<file path="src/rtl/shl_seq.sv">
// Sequential 32-bit shifter: one bit per clock, logical shift left or rotate left.
// Result and carry_out are latched on entry to DONE and held until the next completion.
module shl_seq (
  input  logic        clock,
  input  logic        clear,
  input  logic        start,
  input  logic [31:0] operand,
  input  logic [4:0]  shift_amount,
  input  logic        rotate,
  output logic [31:0] result,
  output logic        carry_out,
  output logic        busy,
  output logic        done
);

  typedef enum logic [1:0] {
    IDLE  = 2'd0,
    SHIFT = 2'd1,
    DONE  = 2'd2
  } state_t;

  state_t      state_q, state_d;
  logic [31:0] acc_q, acc_d;
  logic [31:0] result_q, result_d;
  logic [4:0]  cnt_q, cnt_d;
  logic        rot_q, rot_d;
  logic        carry_q, carry_d;
  logic        cout_q, cout_d;
  logic        busy_q, busy_d;
  logic        done_q, done_d;

  always_comb begin
    state_d  = state_q;
    acc_d    = acc_q;
    result_d = result_q;
    cnt_d    = cnt_q;
    rot_d    = rot_q;
    carry_d  = carry_q;
    cout_d   = cout_q;

    case (state_q)
      IDLE, DONE: begin
        if (start) begin
          acc_d   = operand;
          cnt_d   = shift_amount;
          rot_d   = rotate;
          carry_d = 1'b0;
          state_d = SHIFT;
        end else begin
          state_d = IDLE;
        end
      end
      SHIFT: begin
        // start is deliberately not looked at here: an in-flight op cannot be restarted
        if (cnt_q != 5'd0) begin
          acc_d   = {acc_q[30:0], rot_q ? acc_q[31] : 1'b0};
          carry_d = acc_q[31];
          cnt_d   = cnt_q - 5'd1;
        end else begin
          result_d = acc_q;
          cout_d   = carry_q;
          state_d  = DONE;
        end
      end
      default: state_d = IDLE;
    endcase

    // Status flags are registered copies of the state being entered
    busy_d = (state_d == SHIFT);
    done_d = (state_d == DONE);
  end

  always_ff @(posedge clock or posedge clear) begin
    if (clear) begin
      state_q  <= IDLE;
      acc_q    <= '0;
      result_q <= '0;
      cnt_q    <= '0;
      rot_q    <= 1'b0;
      carry_q  <= 1'b0;
      cout_q   <= 1'b0;
      busy_q   <= 1'b0;
      done_q   <= 1'b0;
    end else begin
      state_q  <= state_d;
      acc_q    <= acc_d;
      result_q <= result_d;
      cnt_q    <= cnt_d;
      rot_q    <= rot_d;
      carry_q  <= carry_d;
      cout_q   <= cout_d;
      busy_q   <= busy_d;
      done_q   <= done_d;
    end
  end

  assign result    = result_q;
  assign carry_out = cout_q;
  assign busy      = busy_q;
  assign done      = done_q;

endmodule
</file>
<file path="config.mk">
export PLATFORM = ihp-sg13g2
export DESIGN_NAME = shl_seq
export DESIGN_NICKNAME = d
export VERILOG_FILES = /design/src/rtl/shl_seq.sv
export SDC_FILE = /design/constraint.sdc
export NUM_CORES = 1
export LEC_CHECK = 0
export BUFFER_PORTS_ARGS = -buffer_cell sg13g2_buf_1
export CAP_MARGIN = 20
export CORE_UTILIZATION = 54
export DETAILED_ROUTE_END_ITERATION = 10
export GPL_ROUTABILITY_DRIVEN = 0
export PLACE_DENSITY = 0.82
export RECOVER_POWER = 100
export SYNTH_ARGS = -nofsm -noshare
export SYNTH_HDL_FRONTEND = slang
export SYNTH_SLANG_ARGS = --single-unit
</file>
<file path="constraint.sdc">
create_clock -name clock -period 2.3 [get_ports clock]
set_input_delay 0.46 -clock clock [delete_from_list [all_inputs] [get_ports clock]]
set_output_delay 0.46 -clock clock [all_outputs]
set_load 0.01 [all_outputs]
</file>
==> impl_metrics.csv, run 1 <==
group,metric,value,unit
worst_hold_path,worstHoldPathType,"input port to flop",
timing,maxClockFrequency,0.559,GHz
logic_synthesis,yosys_register_bits,74,
power_and_ir_drop,power_per_cell_area,714,nW/um^2
critical_path,timing.critical_path.to_type,"flop",
worst_hold_path,holdPathStages,3,
placement,io_buffer_count,75,
floorplan,die_w,138,um
clock_tree,cts_stage_hold_buffer_count,0,
clock_tree,cts-resized-gates,0,
outcome,outcome,"complete, but fails checks",
floorplan,taps,0,
logic_synthesis,synth_area_leader_cell,"dfrbpq_1",
timing,fin_skew,2.68,ps
global_route,grt_antenna_before_repair,0,
clock_tree,clock_sinks,74,
critical_path,critical_path_rt,2500,ps
critical_path,startpoint_type,"flop",
logic_synthesis,syn-num-nets,299,
logic_synthesis,syn_area_per_cell,22.1,um^2
logic_synthesis,yosys-top-cells-count,"dfrbpq_1, inv_1, nor2_1",
timing,worst_max_slew_pin_slew,361,ps
clock_tree,htreeDepth,4,
power_and_ir_drop,max-vdd-ir-drop,5.56,mV
timing,slew_viol_final,0,
timing,timing.final.setup_violations,0,
route,drc_errors,0,
timing,post-route-period-util,77.7,%
clock_tree,cts.reportedPaths.clkPinSlew,30,ps
critical_path,timing.setup.critical_path_class,"flop to flop",
floorplan,fp-row-count,26,
critical_path,crit_fanout,8,
logic_synthesis,synthFlopType,"dfrbpq_1",
logic_synthesis,post-synth-top-area-fraction,63.4,%
timing,grt_setup_unrepaired,"no",
route,drt_iter0_markers,178,
logic_synthesis,syn_inst,258,
critical_path,rr_worst_depth,6,
floorplan,initial_core_utilization,56.9,%
worst_hold_path,worst_hold_path.endpoint,"acc_q[6]",
floorplan,io-pin-count,76,
finish,fillers,482,
global_route,grt-busiest-layer,"Metal2",
flow_run,max-cap-violations,0,
logic_synthesis,yosysUniqueCellTypes,20,
critical_path,critical_path.reg2reg.endpoint,"result[18]",
logic_synthesis,synth.top_cells.by_area,"dfrbpq_1, mux2_1, a221oi_1, nor2_1, inv_1",
clock_tree,cts-root-buf,"buf_4",
route,final_antenna_net_count,0,
logic_synthesis,ys_warn_count,1,
floorplan,die_height,138,um
route,routed_via_density,5.90,
finish,finish.utilization,66.3,%
timing,timing.final.hold_violations,0,
global_route,globalRoutemetal2Util,20.1,%
critical_path,r2r_start,"state_q[0]",
critical_path,critical_path_at,1990,ps
global_route,globalRoutemetal3Util,12.2,%
global_route,grt_pass1_vias,2428,
finish,nNetsFinal,411,
global_route,groute.layer.metal4.usage,0.218,%
timing,drv_fanout,1,
finish,syn_to_final_growth,16.5,%
timing,slew_headroom,85.6,%
clock_tree,cts_setup_buffers,0,
worst_hold_path,min-delay-start,"operand[6]",
logic_synthesis,post-synth-top-count-cell,"dfrbpq_1",
finish,drive_gt1_share,4.81,%
logic_synthesis,post_synth_instance_area,5710,um^2
timing,setup_tns,0,ps
global_route,gr-usage-all-layers,7.86,%
route,routed_wl,10.3,mm
route,number_of_detailed_route_iterations_in_the_first_pass,4,
global_route,grt_max_degree,17,
global_route,globalRoute.totalOverflow,0,
route,vias,2206,
finish,diode_insertion_count_for_antenna_repair,0,
clock_tree,cts_tree,"built",
route,routed_wire_length_per_instance,27.6,um
clock_tree,number_of_buffers_between_clock_root_and_the_deepest_sink,2,
clock_tree,clock_latency,330,ps
floorplan,coreArea,10000,um^2
power_and_ir_drop,leakage,251,nW
clock_tree,cts-buffers-inserted,17,
outcome,violations,"max-fanout violations",
timing,time_the_final_worst_path_needs_with_i_o_delays_and_setup,1790,ps
global_route,grt_first_pass_wirelength,16.6,mm
critical_path,source_of_the_critical_timing_path,"state_q[0]",
placement,hpwlAfterDp,8.19,mm
critical_path,worst-r2r-setup-slack,510,ps
logic_synthesis,seq_area_frac_synth,63.4,%
floorplan,die-area,19000,um^2
layout make-up:
type                    count  area, um^2  share of cell area, %
clock buffers              17         392                   5.89
repair buffers            108         784                   11.8
clock inverters             6        32.7                  0.490
inverters                  39         212                   3.19
flip-flops and latches     74        3630                   54.4
multi-input cells         130        1610                   24.2
metal layers:
layer / share of wire, % / vias to the layer above / wire, um
Metal5: 0 / - / 0
Metal1: - / 1192 / -
Metal3: 44 / 29 / 4540
Metal4: 1.5 / 0 / 156
Metal2: 55 / 985 / 5630
state kept, by name (all words and copies together) (netlist names):
| name | count |
|---|---|
| cnt_q | 5 |
| state_q | 1 |
| acc_q | 32 |
| carry_q | 1 |
| carry_out | 1 |
| done | 1 |
| result | 32 |
| rot_q | 1 |
per-stage QoR:
stage               area [um^2]  std cells  hold slack (ps)  total power, mW  setup WS (ps)
floorplan                  5710        258              272             3.54            344
finish                     6660        374              312             4.76            512
detailed placement         6250        351              304             3.93            653
global placement           6250        351              296             3.84            792
CTS                        6680        374              299             4.80            739
global route               6660        374              286             5.02            318
placed cells by master, fill, tap and decap left out:
| cell | n |
|---|---|
| inv_1 | 45 |
| nor2b_1 | 2 |
| nor2_1 | 37 |
| nor3_2 | 1 |
| and2_1 | 1 |
| buf_8 | 16 |
| nand2b_1 | 2 |
| a221oi_1 | 35 |
| buf_1 | 108 |
| mux2_1 | 34 |
| nor3_1 | 3 |
| nand2_1 | 4 |
| buf_4 | 1 |
| dfrbpq_1 | 74 |
| o21ai_1 | 8 |
| a21oi_1 | 2 |
| a22oi_1 | 1 |
logic make-up after synthesis:
kind of cell / after synthesis / share of synthesized area [%]
flops: 74 / 63.4
buf+inv: 54 / 8.03
simple gates: 50 / 7.05
compound gates: 46 / 10.7
mux: 34 / 10.8
how the worst max path moves through the flow:
| stage | end |
|---|---|
| after floorplan | acc_q[0] |
| after global placement | acc_q[29] |
| after detailed placement | acc_q[24] |
| after CTS | result[18] |
| after global routing | result[18] |
| final | result[18] |
critical path, cell delays in order, from the launching register on:
cell      delay [ps]
dfrbpq_1         210
nand2b_1         190
nor3_1           350
and2_1           220
buf_1            220
buf_1            260
mux2_1           220
power breakdown:
group | switching, mW | internal, mW
registers | 0.218 | 2.60
clock network | 0.332 | 0.531
logic | 0.576 | 0.497
Power figures use the tool's default switching activity.
==> inputs of run 2 (changes only) <==
clock period = 1.7 ns   (was 2.3 ns; I/O delays follow)
==> impl_metrics.csv, run 2 (synthesis gave the netlist of run 1 again) <==
group,metric,value,unit
clock_tree,cts_tree,"built",
timing,fin_skew,2.70,ps
power_and_ir_drop,comb_power_share,22.5,%
timing,timing.final.setup_violations,0,
critical_path,timing.critical_path.to_type,"flop",
global_route,gr-usage-all-layers,7.55,%
outcome,outcome,"complete, but fails checks",
flow_run,max-cap-violations,0,
worst_hold_path,worstHoldPathType,"input port to flop",
critical_path,critical_path_rt,1910,ps
route,final_antenna_net_count,0,
global_route,grt_antenna_before_repair,0,
route,routed_wl,9.87,mm
timing,post-route-period-util,81.2,%
global_route,grt_max_degree,17,
route,vias,2240,
timing,slew_headroom,89.8,%
floorplan,fp-row-count,26,
clock_tree,number_of_buffers_between_clock_root_and_the_deepest_sink,2,
finish,finalNonFillerCells,378,
finish,fillers,459,
route,drt_iter0_markers,171,
clock_tree,cts-buffers-inserted,17,
route,routed_wire_length_per_instance,26.1,um
power_and_ir_drop,power_per_cell_area,959,nW/um^2
timing,post-route-worst-setup-slack,320,ps
timing,worst_max_slew_pin_slew,255,ps
clock_tree,cts-resized-gates,0,
critical_path,timing.setup.critical_path_class,"flop to flop",
timing,timing.final.hold_violations,0,
global_route,grt_first_pass_wirelength,16.0,mm
clock_tree,htreeDepth,4,
critical_path,critical_path_at,1590,ps
timing,maxClockFrequency,0.725,GHz
power_and_ir_drop,intPower,4.92,mW
floorplan,initial_core_utilization,56.9,%
power_and_ir_drop,leakage,254,nW
placement,pre_cts_ws,350,ps
placement,hpwlAfterDp,7.81,mm
timing,grt_setup_unrepaired,"no",
power_and_ir_drop,switching_share,23.5,%
clock_tree,cts-root-buf,"buf_4",
critical_path,crit_fanout,8,
finish,mostFrequentLayoutCells,"buf_1, dfrbpq_1, inv_1, nor2_1, a221oi_1",
global_route,globalRoutemetal2Util,18.9,%
floorplan,die-area,19000,um^2
global_route,grt_pass1_vias,2439,
timing,time_the_final_worst_path_needs_with_i_o_delays_and_setup,1380,ps
finish,finish.utilization,66.8,%
floorplan,coreArea,10000,um^2
floorplan,die_height,138,um
finish,drive_gt1_share,5.82,%
finish,final_common_cell,"buf_1",
critical_path,worst-r2r-setup-slack,320,ps
critical_path,startpoint_type,"flop",
finish,diode_insertion_count_for_antenna_repair,0,
timing,drv_fanout,1,
clock_tree,cts_setup_buffers,0,
global_route,groute.layer.metal4.usage,0,%
placement,io_buffer_count,75,
floorplan,die_w,138,um
route,routed_via_density,5.93,
clock_tree,clock_sinks,74,
global_route,globalRoutemetal3Util,12.1,%
finish,nNetsFinal,415,
power_and_ir_drop,seq_power_share,59.2,%
power_and_ir_drop,clock_power_share,18.3,%
clock_tree,clock_latency,330,ps
global_route,globalRoute.totalOverflow,0,
power_and_ir_drop,max-vdd-ir-drop,4.67,mV
clock_tree,cts.reportedPaths.clkPinSlew,30,ps
outcome,violations,"max-fanout violations",
finish,syn_to_final_growth,17.5,%
timing,setup_tns,0,ps
placement,post-place-cells,355,
clock_tree,cts_stage_hold_buffer_count,0,
floorplan,io-pin-count,76,
power_and_ir_drop,power.switching,1.51,mW
timing,slew_viol_final,0,
route,number_of_detailed_route_iterations_in_the_first_pass,4,
route,drc_errors,0,
floorplan,taps,0,
global_route,grt-busiest-layer,"Metal2",
[run 2: per-layer routing]
| layer | wire length [um] | part of all wire [%] |
|---|---|---|
| Metal2 | 5150 | 52 |
| Metal3 | 4470 | 45 |
| Metal4 | 248 | 2.5 |
| Metal5 | 0 | 0 |
[run 2: cell type report]
class,instances,area (um^2),area share [%]
Inverter,39,212,3.16
Clock buffer,17,392,5.84
Timing Repair Buffer,112,820,12.2
Multi-Input combinational cell,130,1630,24.3
Sequential cell,74,3630,54.0
Clock inverter,6,32.7,0.487
[run 2: per-stage QoR]
stage	power [mW]	hold slack (ps)	instance area [um^2]
finish	6.44	191	6710
global route	6.79	164	6710
CTS	6.48	177	6720
floorplan	4.78	272	5720
global placement	5.22	292	6290
detailed placement	5.30	304	6290
[run 2: power by group through the flow]
stage	Clock [mW]	Sequential, mW	Combinational [mW]
floorplan	0	3.84	0.948
global route	1.27	3.89	1.63
detailed placement	0	3.84	1.46
CTS	1.19	3.82	1.47
finish	1.18	3.81	1.45
global placement	0	3.81	1.41
[run 2: critical path, cell delays in order, from the launching register on]
cell,delay [ps]
dfrbpq_1,210
nand2b_2,120
nor3_2,190
and2_1,240
buf_1,170
buf_4,160
mux2_1,170
[run 2: worst paths after layout]
path / end / depth (start not counted) / from
worst max register to register: result[6] / 6 / state_q[0]
worst min register to register: carry_q / 2 / carry_q
max in group asynchronous: cnt_q[3] / 4 / clear
worst max-delay path: result[6] / 6 / state_q[0]
min in group asynchronous: result[9] / 2 / clear
worst min-delay path: acc_q[2] / 3 / operand[2]
==> inputs of run 3 (changes only) <==
ABC_AREA = 1   (was default)
CORE_UTILIZATION = 55   (was 54)
clock period = 1.4 ns   (was 1.7 ns; I/O delays follow)
==> impl_metrics.csv, run 3 <==
group,metric,value,unit
finish,syn_to_final_growth,17.1,%
route,vias,3035,
floorplan,initial_core_utilization,56.0,%
clock_tree,clock_latency,330,ps
power_and_ir_drop,max-vdd-ir-drop,9.12,mV
critical_path,r2r_start,"cnt_q[0]",
timing,time_the_final_worst_path_needs_with_i_o_delays_and_setup,1280,ps
critical_path,timing.setup.critical_path_class,"flop to flop",
route,routed_wl,12.0,mm
critical_path,critical_path_rt,1610,ps
finish,drive_gt1_share,4.65,%
logic_synthesis,synthXorXnorAreaFrac,0.229,%
critical_path,worst_path_dominant_cell_family,"simple AND/OR/NAND/NOR gates",
logic_synthesis,yosysUniqueCellTypes,18,
global_route,grt_max_degree,17,
finish,fillers,566,
clock_tree,cts_setup_buffers,0,
logic_synthesis,post_synth_instance_area,6340,um^2
critical_path,slowest_stage,"dfrbpq_1",
power_and_ir_drop,intPower,6.27,mW
logic_synthesis,syn_area_per_cell,15.3,um^2
critical_path,crit_fanout,8,
power_and_ir_drop,switching_share,30.1,%
clock_tree,number_of_buffers_between_clock_root_and_the_deepest_sink,2,
critical_path,timing.critical_path.slowest_cell_delay,210,ps
route,number_of_detailed_route_iterations_in_the_first_pass,4,
finish,final_common_cell,"buf_1",
logic_synthesis,synth.top_cells.by_area,"dfrbpq_1, nand2_1, inv_1, nand3_1, a22oi_1",
logic_synthesis,post-synth-top-area-fraction,57.1,%
critical_path,timing.critical_path.cells,"nor2_2 > nand4_1 > nand2_1 > buf_1 > buf_1 > nand3_1 > nand2_1",
floorplan,die-area,20300,um^2
finish,nNetsFinal,575,
route,metal4WireLength,254,um
logic_synthesis,yosys_register_bits,74,
flow_run,max-cap-violations,0,
logic_synthesis,synth_simple_gate_area_share,20.4,%
global_route,grt_pass1_vias,3138,
floorplan,coreArea,11300,um^2
route,routed_wire_length_per_instance,22.4,um
logic_synthesis,ys_warn_count,1,
finish,diode_insertion_count_for_antenna_repair,0,
route,metal3RoutedLength,5.00,mm
finish,finalNonFillerCells,538,
logic_synthesis,syn_inst,415,
critical_path,startpoint_type,"flop",
floorplan,io-pin-count,76,
clock_tree,cts.reportedPaths.clkPinSlew,30,ps
clock_tree,cts-root-buf,"buf_4",
logic_synthesis,synth_area_leader_cell,"dfrbpq_1",
power_and_ir_drop,power.switching,2.70,mW
global_route,grt_antenna_before_repair,0,
power_and_ir_drop,clock_power_share,15.9,%
finish,mostFrequentLayoutCells,"buf_1, nand2_1, inv_1, dfrbpq_1, nand3_1",
timing,fin_skew,4.25,ps
worst_hold_path,worstHoldPathType,"input port to flop",
timing,drv_fanout,1,
power_and_ir_drop,power_per_cell_area,1210,nW/um^2
global_route,gr-usage-all-layers,8.67,%
power_and_ir_drop,seq_power_share,51.9,%
clock_tree,cts-buffers-inserted,17,
floorplan,die_w,142,um
critical_path,critPathBufInv,2,
timing,maxClockFrequency,0.781,GHz
timing,slew_viol_final,0,
outcome,violations,"max-fanout violations",
route,final_antenna_net_count,0,
placement,io_buffer_count,75,
outcome,outcome,"complete, but fails checks",
placement,post-place-cells,515,
logic_synthesis,syn-num-nets,456,
finish,multi_input_area,2030,um^2
timing,timing.final.setup_violations,0,
finish,register_area,3630,um^2
logic_synthesis,post_synth_mux_area_share,0.286,%
floorplan,taps,0,
logic_synthesis,synth_compound_area_share,11.0,%
logic_synthesis,yosys-top-cells-count,"nand2_1, dfrbpq_1, inv_1",
clock_tree,cts_tree,"built",
timing,setup_tns,0,ps
route,drt_iter0_markers,172,
timing,worst_max_slew_pin_slew,237,ps
power_and_ir_drop,leakage,288,nW
floorplan,die_height,142,um
route,drc_errors,0,
timing,slew_headroom,90.6,%
global_route,globalRoute.totalOverflow,0,
global_route,grt_first_pass_wirelength,19.8,mm
timing,grt_setup_unrepaired,"no",
critical_path,critical_path_at,1490,ps
logic_synthesis,post-synth-top-count-cell,"nand2_1",
route,routed_via_density,5.64,
logic_synthesis,synth_comb_area_leader,"simple AND/OR/NAND/NOR gates",
critical_path,source_of_the_critical_timing_path,"cnt_q[0]",
placement,hpwlAfterDp,9.50,mm
worst_hold_path,min-delay-start,"rotate",
logic_synthesis,seq_area_frac_synth,57.1,%
timing,post-route-period-util,91.5,%
clock_tree,clock_sinks,74,
floorplan,fp-row-count,28,
critical_path,timing.critical_path.to_type,"flop",
clock_tree,htreeDepth,4,
route,metal2_length,6.79,mm
logic_synthesis,synthFlopType,"dfrbpq_1",
power_and_ir_drop,comb_power_share,32.1,%
timing,timing.final.hold_violations,0,
run 3: worst paths after layout:
kind | to | slack, ps | cells after the start
worst max-delay path | acc_q[17] | 120 | 7
worst min-delay path | rot_q | 150 | 2
worst max register to register | acc_q[17] | 120 | 7
worst min register to register | result[0] | 290 | 2
max in group asynchronous | acc_q[19] | 570 | 4
min in group asynchronous | acc_q[1] | 510 | 3
run 3: kinds of logic (layout without fill, tap and decap cells):
kind of cell	after synthesis	count (layout)
compound gates	71	71
xor+xnor	1	1
buf+inv	101	224
flops	74	74
mux	1	1
simple gates	167	167
run 3: cell type report:
class	count	area share (%)
Multi-Input combinational cell	240	27.3
Clock inverter	6	0.440
Clock buffer	17	5.27
Timing Repair Buffer	126	12.7
Inverter	75	5.52
Sequential cell	74	48.8
run 3: metal layers:
metal / share of wire (%) / GRT usage (%) / up-vias
Metal1: - / - / 1612
Metal4: 2.1 / 0.161 / 0
Metal5: 0 / 0 / -
Metal3: 42 / 12.3 / 55
Metal2: 56 / 23.6 / 1368
run 3: worst register-to-register path, stage delays in order (launching register included):
cell      delay, ps
dfrbpq_1        210
nor2_2          130
nand4_1         160
nand2_1         100
buf_1           190
buf_1           200
nand3_1         110
nand2_1          60
run 3: stage by stage:
| stage | hold WS (ps) | util (%) | setup WS [ps] | power (mW) | instance area (um^2) |
|---|---|---|---|---|---|
| global placement | 277 | 62.2 | 235 | 7.44 | 7040 |
| global route | 132 | 65.6 | 10.9 | 9.58 | 7430 |
| detailed placement | 280 | 62.2 | 166 | 7.58 | 7040 |
| CTS | 141 | 65.9 | 116 | 9.04 | 7470 |
| floorplan | 271 | - | 269 | 6.68 | 6350 |
| finish | 153 | 65.6 | 119 | 8.97 | 7430 |
run 3: power by group through the flow:
stage | combinational [mW] | clock, mW | sequential [mW]
after detailed placement | 2.89 | 0 | 4.69
final | 2.88 | 1.43 | 4.66
after global placement | 2.78 | 0 | 4.66
after global routing | 3.30 | 1.54 | 4.74
after floorplan | 1.98 | 0 | 4.70
after CTS | 2.93 | 1.45 | 4.66
run 3: repair_timing:
action                     4_1_cts  5_1_grt
hold buffers                     0        0
setup endpoints to repair        0        1
resized for setup                0        1
